**src/rtl/tdm_demux4_pkg.sv**
```systemverilog
// Shared types and constants for the 4-slot TDM receive demultiplexer.
package tdm_demux4_pkg;

  typedef enum logic [0:0] {
    StHunt = 1'b0,
    StRun  = 1'b1
  } state_e;

  localparam logic [1:0] SLOT_D3 = 2'b00;
  localparam logic [1:0] SLOT_D2 = 2'b01;
  localparam logic [1:0] SLOT_D1 = 2'b10;
  localparam logic [1:0] SLOT_D0 = 2'b11;

  localparam int unsigned NUM_SLOTS = 4;

endpackage

```
**src/rtl/tdm_slot_ctr.sv**
```systemverilog
// 2-bit slot position counter: clear beats load-to-1 beats increment; wraps 3 -> 0.
module tdm_slot_ctr
  import tdm_demux4_pkg::*;
(
  input  logic       clk,
  input  logic       rst,
  input  logic       clear,
  input  logic       load_one,
  input  logic       incr,
  output logic [1:0] slot
);

  always_ff @(posedge clk or posedge rst) begin
    if (rst) begin
      slot <= SLOT_D3;
    end else if (clear) begin
      slot <= SLOT_D3;
    end else if (load_one) begin
      slot <= SLOT_D2;
    end else if (incr) begin
      slot <= slot + 2'd1;
    end
  end

endmodule

```
**src/rtl/tdm_demux4.sv**
```systemverilog
// TDM receive demux: tracks slot position, stages slots 0-2 and publishes all four channels
// together on the slot-3 beat.
module tdm_demux4
  import tdm_demux4_pkg::*;
#(
  parameter int unsigned WIDTH   = 8,
  parameter bit          SOF_REQ = 1'b1
) (
  input  logic             clk,
  input  logic             rst,
  input  logic             in_valid,
  input  logic [WIDTH-1:0] in_data,
  input  logic             in_sof,
  output logic [WIDTH-1:0] D3,
  output logic [WIDTH-1:0] D2,
  output logic [WIDTH-1:0] D1,
  output logic [WIDTH-1:0] D0,
  output logic             S1,
  output logic             S0,
  output logic             frame_valid,
  output logic             sync_err,
  output logic             locked
);

  state_e state_q, state_d;
  logic [1:0] slot;
  logic ctr_clear, ctr_load, ctr_incr;

  // Slot 3 is never staged; it goes straight to the output register.
  logic [WIDTH-1:0] stage_q [NUM_SLOTS-1];
  logic [WIDTH-1:0] stage_d [NUM_SLOTS-1];
  logic [WIDTH-1:0] out_q   [NUM_SLOTS];
  logic [WIDTH-1:0] out_d   [NUM_SLOTS];
  logic fv_q, fv_d, se_q, se_d;

  tdm_slot_ctr u_slot_ctr (
    .clk      (clk),
    .rst      (rst),
    .clear    (ctr_clear),
    .load_one (ctr_load),
    .incr     (ctr_incr),
    .slot     (slot)
  );

  always_comb begin
    state_d   = state_q;
    stage_d   = stage_q;
    out_d     = out_q;
    fv_d      = 1'b0;
    se_d      = 1'b0;
    ctr_clear = 1'b0;
    ctr_load  = 1'b0;
    ctr_incr  = 1'b0;
    if (in_valid) begin
      unique case (state_q)
        StHunt: begin
          if (in_sof) begin
            stage_d[0] = in_data;
            ctr_load   = 1'b1;
            state_d    = StRun;
          end
        end
        StRun: begin
          if (in_sof && slot != SLOT_D3) begin
            // Early SOF: drop the partial frame and restart from this beat.
            se_d       = 1'b1;
            stage_d[0] = in_data;
            ctr_load   = 1'b1;
          end else if (!in_sof && slot == SLOT_D3 && SOF_REQ) begin
            se_d      = 1'b1;
            ctr_clear = 1'b1;
            state_d   = StHunt;
          end else begin
            ctr_incr = 1'b1;
            unique case (slot)
              SLOT_D3: stage_d[0] = in_data;
              SLOT_D2: stage_d[1] = in_data;
              SLOT_D1: stage_d[2] = in_data;
              SLOT_D0: begin
                out_d[0] = stage_q[0];
                out_d[1] = stage_q[1];
                out_d[2] = stage_q[2];
                out_d[3] = in_data;
                fv_d     = 1'b1;
              end
            endcase
          end
        end
      endcase
    end
  end

  always_ff @(posedge clk or posedge rst) begin
    if (rst) begin
      state_q <= StHunt;
      stage_q <= '{default: '0};
      out_q   <= '{default: '0};
      fv_q    <= 1'b0;
      se_q    <= 1'b0;
    end else begin
      state_q <= state_d;
      stage_q <= stage_d;
      out_q   <= out_d;
      fv_q    <= fv_d;
      se_q    <= se_d;
    end
  end

  assign D3          = out_q[0];
  assign D2          = out_q[1];
  assign D1          = out_q[2];
  assign D0          = out_q[3];
  assign {S1, S0}    = slot;
  assign frame_valid = fv_q;
  assign sync_err    = se_q;
  assign locked      = (state_q == StRun);

endmodule

```
**config.mk**
```make
export PLATFORM = ihp-sg13g2
export DESIGN_NAME = tdm_demux4
export DESIGN_NICKNAME = d
export VERILOG_FILES = /design/src/rtl/tdm_demux4_pkg.sv /design/src/rtl/tdm_slot_ctr.sv /design/src/rtl/tdm_demux4.sv
export SDC_FILE = /design/constraint.sdc
export NUM_CORES = 1
export LEC_CHECK = 0
export BUFFER_PORTS_ARGS = -buffer_cell sg13g2_buf_1
export CAP_MARGIN = 20
export CORE_ASPECT_RATIO = 0.6
export CORE_MARGIN = 20
export CORE_UTILIZATION = 59
export CTS_BUF_LIST = sg13g2_buf_2 sg13g2_buf_4 sg13g2_buf_8
export CTS_CLUSTER_DIAMETER = 40
export DETAILED_ROUTE_END_ITERATION = 8
export GPL_TIMING_DRIVEN = 0
export HOLD_SLACK_MARGIN = 0.12
export MAX_ROUTING_LAYER = Metal4
export PLACE_DENSITY = 0.87
export SLEW_MARGIN = 0
export SYNTH_ARGS = -nofsm -noshare
export SYNTH_HDL_FRONTEND = slang
export SYNTH_SLANG_ARGS = --single-unit
export TNS_END_PERCENT = 10
```
**constraint.sdc**
```tcl
create_clock -name clk -period 3.6 [get_ports clk]
set_input_delay 0.36 -clock clk [delete_from_list [all_inputs] [get_ports clk]]
set_output_delay 0.36 -clock clk [all_outputs]
set_load 0.03 [all_outputs]
```
==> flow_summary.toml, run 1 <==
[timing]
timing.fmax_mhz = 764
max_slew_margin_pct = 74.7
worstMarginPinSlew_ns = 0.636
finalWorstPathRequiredPeriod_ns = 1.31
slew_violations = 0
final-hold-violation-count = 0
setup_viol = 0
drv_fanout = 1
grt_setup_unrepaired = "no"
clock_skew_ns = 0.00310
worst_hold_slack_ns = 0.264
fin_tns_setup_ns = 0
timing.final.crit_share_pct = 36.3

[yosys]
ys_types = 22
yosysWarningCount = 1
post_synth_most_frequent_cells = "61 x sg13g2_dfrbpq_1, 56 x sg13g2_mux2_1, 4 x sg13g2_inv_1"
synth_xor_xnor_area_share_pct = 0.335
synth_top_area_share_pct = 69.0
synth_comb_area_leader = "multiplexers"
synth_most_common_cell = "sg13g2_dfrbpq_1"
syn_area_mm2 = 0.00433
synth_flop_type = "sg13g2_dfrbpq_1"
synth_compound_gate_area_share_pct = 1.13
yosys-top-cells-area = "sg13g2_dfrbpq_1 69%, sg13g2_mux2_1 23%, sg13g2_buf_8 1.6%"
synth.largest_area_cell = "sg13g2_dfrbpq_1"
avgSynthCellArea_um2 = 29.7
synth_sequential_area_ratio_pct = 69.0
synth_simple_gate_area_share_pct = 2.93
muxShareOfSynthArea_pct = 23.5
syn-num-nets = 158
synthCells = 146
synth-seq-cells = 61

[grt]
grt_pass1_wl_um = 11800
track_usage_pct = 9.80
grt.overflow.total = 0
maximum_number_of_pins_on_one_net_before_global_route_repair = 17
antenna_found_initial = 0
grt_pass1_vias = 1615

[clock_tree]
cts_max_path_buffers = 2
insertion_delay_ns = 0.33
cts_resized = 0
cts_inserted_buffers = 17
clkSlewWorstSetupHoldPaths_ns = 0.03
cts_num_sinks = 61
root_buffer = "sg13g2_buf_4"
cts_setup_buffers = 0
h-tree-depth = 4
ctsHoldBuffers = 0
tritoncts_clock_tree = "done"

[detailed_routing]
drcViolationCount = 0
avgRoutedWirePerCell_um = 33.1
drt-pass1-iter-count = 4
dr_total_vias = 1413
detailedRoute.firstIterationViolations = 70
post_drt_via_cell_ratio = 6.17
route.final.wire_length_um = 7580
antenna_left = 0

[pwr]
total_power_w = 0.00236
power_leakage_nw = 137
ir_worst_vdd_v = 0.00616
power_density_mw_per_mm2 = 455

[hold_path]
hold_class = "in -> reg"

[setup_path]
worstPathArrival_ns = 1.52
critical-path-max-stage-delay_ns = 0.27
worst_setup_end_kind = "register"
setup.worst_path.class = "reg -> reg"
cpMaxStageDelayCell = "sg13g2_dfrbpq_1"
timing.critical_path.cells = "nor2b_2 > and4_1 > buf_2 > buf_1 > mux2_1"
crit_path_start_kind = "register"
cp_data_required_time_ns = 3.81
cp_max_fo = 8

[die]
row_count = 16
die_area_mm2 = 0.0160
num_tap_cells = 0
dieWidth_um = 151
die_height_um = 106
start_util_pct = 64.8
io-pin-count = 49
core-area_mm2 = 0.00668

[place]
place.port_buffers = 48
half_perimeter_wire_length_after_detailed_placement_um = 5740
placed_cells = 209
gpl.final_weighted_congestion = 0.644

[final_layout]
layout-drive-gt1-share_pct = 11.4
area_growth_syn_to_layout_pct = 20.0
fin_util_pct = 77.8
final_nets = 240
layout.cells.non_filler = 229
diodes = 0

[status]
violations_in_the_final_reports = "max-fanout violations"
run_status = "finished, violations left"

[run]
maxCapViolations = 0
[cells in the final DEF, fill, tap and decap left out]
cell type,synthesis,layout
sg13g2_buf_4,1,2
sg13g2_nor2b_1,1,1
sg13g2_a21oi_1,2,2
sg13g2_inv_1,4,7
sg13g2_xnor2_1,1,1
sg13g2_o21ai_1,2,2
sg13g2_nand2_1,2,2
sg13g2_nor3_1,1,1
sg13g2_mux2_1,56,56
sg13g2_nor2b_2,1,1
sg13g2_inv_4,1,1
sg13g2_nor2_1,2,2
sg13g2_nand4_1,1,1
sg13g2_or2_1,1,1
sg13g2_buf_2,1,1
sg13g2_a21o_1,1,1
sg13g2_nand2_2,1,1
sg13g2_nor4_2,1,1
sg13g2_dfrbpq_1,61,61
sg13g2_buf_1,1,64
sg13g2_buf_8,3,19
sg13g2_and4_1,1,1
[metrics by stage]
step	setup WS [ns]	instance area [um2]
finish	2.29	5190
global placement	1.64	4680
CTS	2.29	5190
global route	2.22	5190
floorplan	1.96	4330
detailed placement	2.07	4790
[power breakdown]
group          internal [W]  total (W)  switching (W)
sequential          0.00128    0.00138      0.0000962
clock              0.000336   0.000520       0.000183
combinational      0.000193   0.000463       0.000271
total               0.00181    0.00236       0.000550
[logic make-up (layout without fill, tap and decap cells)]
kind of cell | Yosys count | in the layout
multiplexers | 56 | 56
XOR/XNOR | 1 | 1
AO/OA/AOI/OAI | 5 | 5
buffers and inverters | 11 | 94
AND/OR/NAND/NOR | 12 | 12
flip-flops | 61 | 61
[final timing paths]
| path | from | end | slack (ns) | depth (start not counted) |
|---|---|---|---|---|
| setup / recovery | u_slot_ctr.slot[0] | stage_q[11] | 2.29 | 5 |
| hold / removal | in_data[5] | stage_q[5] | 0.26 | 2 |
| setup reg to reg | u_slot_ctr.slot[0] | stage_q[11] | 2.29 | 5 |
| hold reg to reg | D0[3] | D0[3] | 0.31 | 1 |
| max in group asynchronous | rst | D1[3] | 2.54 | 6 |
| min in group asynchronous | rst | stage_q[8] | 0.35 | 3 |
[critical path: cells and delay by family (launching register included)]
kind / cells / cell delay, ns
buf+inv: 2 / 0.36
simple gates: 2 / 0.34
flops: 1 / 0.27
mux: 1 / 0.22
[final cells by class]
| cell class | count | area [um2] |
|---|---|---|
| timing repair buffer | 63 | 457 |
| inverter | 5 | 32.7 |
| clock buffer | 17 | 392 |
| buffer | 6 | 102 |
| clock inverter | 3 | 16.3 |
| multi-input combinational | 74 | 1210 |
| fill | 235 | 1480 |
| sequential | 61 | 2990 |
[registers in the layout (all words and copies together) (netlist names)]
register and count:
sync_err 1, D0 8, frame_valid 1, D3 8, u_slot_ctr.slot 2, stage_q 24, D1 8, locked 1
D2 8
[layer usage]
layer / vias to the layer above / wire length, um / track usage [%]
Metal1: 728 / - / -
Metal2: 673 / 3970 / 17.4
Metal4: 0 / 46 / 0
Metal5: - / 0 / -
Metal3: 12 / 3570 / 11.5
(Power assumes the default switching activity.)
==> inputs of run 2 (changes only) <==
--- a/config.mk
+++ b/config.mk
@@ -5,18 +5,19 @@
 export SDC_FILE = /design/constraint.sdc
 export NUM_CORES = 1
 export LEC_CHECK = 0
+export ABC_AREA = 1
 export BUFFER_PORTS_ARGS = -buffer_cell sg13g2_buf_1
 export CAP_MARGIN = 20
 export CORE_ASPECT_RATIO = 0.6
 export CORE_MARGIN = 20
-export CORE_UTILIZATION = 59
+export CORE_UTILIZATION = 57
 export CTS_BUF_LIST = sg13g2_buf_2 sg13g2_buf_4 sg13g2_buf_8
 export CTS_CLUSTER_DIAMETER = 40
 export DETAILED_ROUTE_END_ITERATION = 8
 export GPL_TIMING_DRIVEN = 0
 export HOLD_SLACK_MARGIN = 0.12
 export MAX_ROUTING_LAYER = Metal4
-export PLACE_DENSITY = 0.87
+export PLACE_DENSITY = 0.83
 export SLEW_MARGIN = 0
 export SYNTH_ARGS = -nofsm -noshare
 export SYNTH_HDL_FRONTEND = slang
==> constraint.sdc (replaced) <==
create_clock -name clk -period 1.22 [get_ports clk]
set_input_delay 0.122 -clock clk [delete_from_list [all_inputs] [get_ports clk]]
set_output_delay 0.122 -clock clk [all_outputs]
set_load 0.03 [all_outputs]
==> run 2 against run 1 <==
  * The flow still finishes with violations (max-fanout violations)
  * Sequential power increased to 3.0 times the previous value
  * Clock skew about the same
  * Hold slack got worse by 0.10 ns
  * Synthesized area increased by 11%
  * Largest power group unchanged
  * Highest routed layer unchanged
==> flow_summary.toml, run 2 <==
[status]
run_status = "finished, violations left"
violations_in_the_final_reports = "max-fanout violations"

[setup_path]
cpMaxStageDelayCell = "sg13g2_dfrbpq_1"
worstPathArrival_ns = 1.35
worst_setup_end_kind = "register"
critical_path_buf_inv_count = 4
regToRegSetupSlack_ns = 0.08
timing.critical_path.cells = "nand2_2 > buf_1 > nor4_2 > buf_8 > buf_8 > buf_2 > nand2_2 > nand2_2"
cp_max_fo = 8
crit_path_frequent_cell = "sg13g2_nand2_2"
rr_startpoint = "locked"
critical-path-max-stage-delay_ns = 0.20
crit_family = "buffers and inverters"
setup.worst_path.class = "reg -> reg"
ff2ff_path_depth = 8
crit_start = "locked"
crit_path_start_kind = "register"
timing.rr.end = "D2[0]"
cp_data_required_time_ns = 1.43

[place]
place.port_buffers = 47
gpl.final_weighted_congestion = 0.621
half_perimeter_wire_length_after_detailed_placement_um = 6240
placed_cells = 316

[grt]
grt_pass1_vias = 2026
track_usage_pct = 9.47
antenna_found_initial = 0
maximum_number_of_pins_on_one_net_before_global_route_repair = 17
grt_pass1_wl_um = 13200
grt.overflow.total = 0

[detailed_routing]
wl_metal2_um = 4280
dr_wl_metal3_um = 3960
route.final.wire_length_um = 8290
antenna_left = 0
detailedRoute.firstIterationViolations = 93
dr_total_vias = 1864
avgRoutedWirePerCell_um = 23.5
post_drt_via_cell_ratio = 5.28
drt-pass1-iter-count = 4
metal4_wirelength_um = 44
drcViolationCount = 0

[final_layout]
final_common_cell = "sg13g2_nand2_1"
top_register = "stage_q"
final_nets = 364
multi_input_comb_area_mm2 = 0.00163
area_growth_syn_to_layout_pct = 23.3
layout.cells.non_filler = 353
diodes = 0
layout_common_cells = "88 x sg13g2_nand2_1, 67 x sg13g2_buf_1, 61 x sg13g2_dfrbpq_1, 59 x sg13g2_nand2_2, 21 x sg13g2_buf_8"
layout.filler_cells = 355
layout.area.seq_mm2 = 0.00299
layout-drive-gt1-share_pct = 28.0
number_of_flip_flops_under_the_largest_register_name = 24

[die]
num_tap_cells = 0
die_area_mm2 = 0.0177
io-pin-count = 49
start_util_pct = 59.8
dieWidth_um = 159
core-area_mm2 = 0.00807
die_height_um = 111
row_count = 18

[pwr]
sequential_cell_fraction_of_total_power_pct = 55.8
power_leakage_nw = 178
ir_worst_vdd_v = 0.0221
power_density_mw_per_mm2 = 1240
power.switching_w = 0.00196
p_comb_share_pct = 23.3
cell_internal_pwr_w = 0.00541
power.share.switching_pct = 26.6
clock_power_share_pct = 20.9

[timing]
finalWorstPathRequiredPeriod_ns = 1.14
final-hold-violation-count = 0
clock_skew_ns = 0.00319
grt_setup_unrepaired = "no"
timing.final.crit_share_pct = 93.4
setup_viol = 0
max_slew_margin_pct = 83.4
worstMarginPinSlew_ns = 0.417
timing.fmax_mhz = 877
worst_hold_slack_ns = 0.160
drv_fanout = 1
slew_violations = 0

[yosys]
synth.largest_area_cell = "sg13g2_dfrbpq_1"
syn_area_mm2 = 0.00482
synth_sequential_area_ratio_pct = 61.9
synth-seq-cells = 61
yosys-top-cells-area = "sg13g2_dfrbpq_1 62%, sg13g2_nand2_2 13%, sg13g2_nand2_1 13%"
syn-num-nets = 264
avgSynthCellArea_um2 = 19.1
synth_flop_type = "sg13g2_dfrbpq_1"
yosysWarningCount = 1
ys_types = 19
synth_most_common_cell = "sg13g2_nand2_1"
post_synth_most_frequent_cells = "88 x sg13g2_nand2_1, 61 x sg13g2_dfrbpq_1, 59 x sg13g2_nand2_2"
synth_top_area_share_pct = 61.9
synthCells = 252

[hold_path]
hold_class = "in -> async"

[clock_tree]
h-tree-depth = 4
tritoncts_clock_tree = "done"
cts_inserted_buffers = 17
root_buffer = "sg13g2_buf_4"
clkSlewWorstSetupHoldPaths_ns = 0.03
cts_num_sinks = 61
cts_max_path_buffers = 2
insertion_delay_ns = 0.32

[run]
maxCapViolations = 0
[run 2: layout make-up]
type	instances	share of cell area, %
Inverter	7	0.763
Clock inverter	3	0.275
Sequential cell	61	50.2
Clock buffer	17	6.59
Timing Repair Buffer	81	11.9
Buffer	12	2.81
Multi-Input combinational cell	172	27.4
[run 2: stage by stage]
| step | power, W | instance area, um2 | setup slack, ns | utilization [%] | setup TNS (ns) |
|---|---|---|---|---|---|
| 6_report | 0.00736 | 5950 | 0.0800 | 73.7 | 0 |
| 5_1_grt | 0.00770 | 5950 | 0.000579 | 73.7 | 0 |
| 4_1_cts | 0.00740 | 5900 | 0.00715 | 73.1 | 0 |
| 2_1_floorplan | 0.00528 | 4830 | 0.120 | - | 0 |
| 3_3_place_gp | 0.00574 | 5170 | 0.0907 | 64.1 | 0 |
| 3_5_place_dp | 0.00583 | 5290 | -0.210 | 65.6 | -4.48 |
[run 2: logic make-up after synthesis]
kind of cell / count (synthesis) / share of synthesized area, %
compound gates: 4 / 0.826
buf+inv: 19 / 4.29
mux: 8 / 3.01
flops: 61 / 61.9
xor+xnor: 2 / 0.602
simple gates: 158 / 29.3
[run 2: timing repair]
| item | CTS | global route |
|---|---|---|
| hold buffers | 10 | 0 |
| endpoints found under the hold margin | 35 | 0 |
| gates cloned | 0 | 0 |
| setup endpoints to repair | 25 | 26 |
| pin swaps | 1 | 1 |
| resized for setup | 3 | 7 |
| setup buffers | 2 | 5 |
[run 2: tightest hold or removal path, delay by kind of cell]
family | cells | cell delay [ns]
buffers and inverters | 3 | 0.23
[run 2: how the worst max path moves through the flow]
stage	to	cells after the start
finish	D2[0]	8
global placement	D2[5]	2
global route	D1[5]	8
CTS	D2[0]	9
detailed placement	D0[3]	6
floorplan	D0[1]	5
[run 2: power groups by stage]
stage | Sequential, W | Combinational [W] | Clock, W
after floorplan | 0.00458 | 0.000705 | 0
after global placement | 0.00411 | 0.00163 | 0
after detailed placement | 0.00414 | 0.00169 | 0
after CTS | 0.00412 | 0.00173 | 0.00156
after global routing | 0.00417 | 0.00189 | 0.00163
final | 0.00411 | 0.00172 | 0.00154
[run 2: per-layer routing]
layer | GRT usage, % | part of all wire, %
Metal4 | 0 | 0.53
Metal2 | 16.1 | 52
Metal5 | - | 0
Metal3 | 11.5 | 48
==> inputs of run 3 (changes only) <==
--- a/config.mk
+++ b/config.mk
@@ -5,19 +5,18 @@
 export SDC_FILE = /design/constraint.sdc
 export NUM_CORES = 1
 export LEC_CHECK = 0
-export ABC_AREA = 1
 export BUFFER_PORTS_ARGS = -buffer_cell sg13g2_buf_1
 export CAP_MARGIN = 20
 export CORE_ASPECT_RATIO = 0.6
 export CORE_MARGIN = 20
-export CORE_UTILIZATION = 57
+export CORE_UTILIZATION = 55
 export CTS_BUF_LIST = sg13g2_buf_2 sg13g2_buf_4 sg13g2_buf_8
 export CTS_CLUSTER_DIAMETER = 40
 export DETAILED_ROUTE_END_ITERATION = 8
 export GPL_TIMING_DRIVEN = 0
 export HOLD_SLACK_MARGIN = 0.12
 export MAX_ROUTING_LAYER = Metal4
-export PLACE_DENSITY = 0.83
+export PLACE_DENSITY = 0.82
 export SLEW_MARGIN = 0
 export SYNTH_ARGS = -nofsm -noshare
 export SYNTH_HDL_FRONTEND = slang
==> constraint.sdc (replaced) <==
create_clock -name clk -period 1.22 [get_ports clk]
set_input_delay 0.244 -clock clk [delete_from_list [all_inputs] [get_ports clk]]
set_output_delay 0.244 -clock clk [all_outputs]
set_load 0.03 [all_outputs]
==> run 3 against run 2 <==
  * The run still ends with max-fanout violations unresolved
  * Core utilization shrank 2.7 points
  * Wire length shrank 8.6%
  * Global-route usage shrank 0.31 points
  * Design area shrank 12%
  * Clock power is essentially flat
  * Sequential power shrank 1%
  * First-iteration DRC count shrank 45%
  * Combinational power shrank 20%
  * Die area shrank 4.9%
  * Register-to-register slack lost 0.06 ns
  * Worst setup slack lost 0.055 ns
  * Critical endpoint is now stage_q[6]
==> flow_summary.toml, run 3 (same netlist as run 1, synthesis figures left out) <==
[detailed_routing]
avgRoutedWirePerCell_um = 33.1
detailedRoute.firstIterationViolations = 51
post_drt_via_cell_ratio = 6.12
route.final.wire_length_um = 7580
dr_total_vias = 1401
antenna_left = 0
drt-pass1-iter-count = 4
drcViolationCount = 0

[timing]
worst_hold_slack_ns = 0.147
finalWorstPathRequiredPeriod_ns = 1.20
slew_violations = 0
final-hold-violation-count = 0
worstMarginPinSlew_ns = 0.631
timing.fmax_mhz = 837
timing.final.crit_share_pct = 98.0
grt_setup_unrepaired = "yes"
drv_fanout = 1
setup_viol = 0
worst_slack_ns = 0.0249
max_slew_margin_pct = 74.8
clock_skew_ns = 0.00161

[setup_path]
critical-path-max-stage-delay_ns = 0.53
setup.worst_path.class = "reg -> reg"
worst_setup_end_kind = "register"
regToRegSetupSlack_ns = 0.02
ff2ff_path_depth = 3
timing.critical_path.cells = "inv_4 > nor4_2 > mux2_1"
cp_data_required_time_ns = 1.43
crit_path_start_kind = "register"
worstPathArrival_ns = 1.40
cpMaxStageDelayCell = "sg13g2_nor4_2"
cp_max_fo = 8

[clock_tree]
cts_inserted_buffers = 17
cts_num_sinks = 61
root_buffer = "sg13g2_buf_4"
h-tree-depth = 4
clkSlewWorstSetupHoldPaths_ns = 0.03
ctsHoldBuffers = 0
insertion_delay_ns = 0.33
cts_max_path_buffers = 2
tritoncts_clock_tree = "done"

[final_layout]
layout.cells.non_filler = 229
final_nets = 240
area_growth_syn_to_layout_pct = 20.5
top_register = "stage_q"
fin_util_pct = 71.0
layout-drive-gt1-share_pct = 14.8
layout.filler_cells = 297
layout_common_cells = "60 x sg13g2_buf_1, 58 x sg13g2_dfrbpq_1, 56 x sg13g2_mux2_1, 19 x sg13g2_buf_8, 6 x sg13g2_inv_1"
number_of_flip_flops_under_the_largest_register_name = 24
diodes = 0
final_common_cell = "sg13g2_buf_1"

[status]
violations_in_the_final_reports = "max-fanout violations"
run_status = "finished, violations left"

[run]
maxCapViolations = 0

[die]
die_area_mm2 = 0.0168
row_count = 17
num_tap_cells = 0
core-area_mm2 = 0.00734
io-pin-count = 49
die_height_um = 109
dieWidth_um = 155
start_util_pct = 59.0

[pwr]
power_leakage_nw = 174
total_power_w = 0.00698
ir_worst_vdd_v = 0.0156
power_density_mw_per_mm2 = 1340

[grt]
grt.overflow.total = 0
antenna_found_initial = 0
track_usage_pct = 9.16
grt_pass1_vias = 1562
maximum_number_of_pins_on_one_net_before_global_route_repair = 17
grt_pass1_wl_um = 11800

[place]
half_perimeter_wire_length_after_detailed_placement_um = 5790
gpl.final_weighted_congestion = 0.637
place.port_buffers = 48
placed_cells = 209
pre_cts_ws_ns = -0.155

[hold_path]
timing.hold.worst_path_depth = 2
hold_class = "in -> reg"
[run 3: cell count changes in the layout (fill, tap and decap cells not counted), moves of 5 or more]
cell,previous run,this run
sg13g2_buf_1,67,60
sg13g2_buf_2,9,4
sg13g2_dlygate4sd3_1,9,0
sg13g2_mux2_1,8,56
sg13g2_nand2_1,88,2
sg13g2_nand2_2,59,1
[run 3: stage by stage]
step                cell area [um2]  setup TNS (ns)
global placement               4680          -0.708
floorplan                      4330               0
finish                         5210               0
detailed placement             4790           -3.80
global route                   5210          -0.317
CTS                            5210               0
[run 3: path summary, 6_finish.rpt]
| path | from | endpoint |
|---|---|---|
| worst max-delay path | u_slot_ctr.slot[1] | stage_q[6] |
| worst min-delay path | in_data[7] | stage_q[15] |
| worst max register to register | u_slot_ctr.slot[1] | stage_q[6] |
| worst min register to register | D1[3] | D1[3] |
| max in group asynchronous | rst | D2[1] |
| min in group asynchronous | rst | stage_q[15] |
[run 3: layout make-up]
cell class / instances / area, um2 / share of cell area (%)
flip-flops and latches: 61 / 2990 / 57.4
repair buffers: 63 / 470 / 9.01
inverters: 5 / 34.5 / 0.661
plain buffers: 6 / 102 / 1.95
clock inverters: 3 / 16.3 / 0.313
clock buffers: 17 / 392 / 7.52
multi-input cells: 74 / 1210 / 23.1
[run 3: what timing repair did]
action	CTS	global route
resized for setup	5	3
endpoints found under the hold margin	0	0
setup buffers	0	0
setup endpoints to repair	38	27
[run 3: worst max-delay path, delay by kind of cell, from the launching register on]
| kind | cells | cell delay (ns) |
|---|---|---|
| AND/OR/NAND/NOR | 1 | 0.53 |
| flip-flops | 1 | 0.22 |
| buffers and inverters | 1 | 0.04 |
| multiplexers | 1 | 0.27 |
[run 3: power breakdown]
part,switching [W],internal (W)
clock,0.000545,0.000992
sequential,0.000279,0.00379
combinational,0.000796,0.000571
total,0.00162,0.00536
[run 3: per-layer routing]
layer   up-vias  wire (um)  track usage (%)
Metal1      729          -                -
Metal2      660       4000             16.3
Metal3       12       3530             10.7
Metal4        0         48                0
Metal5        -          0                -
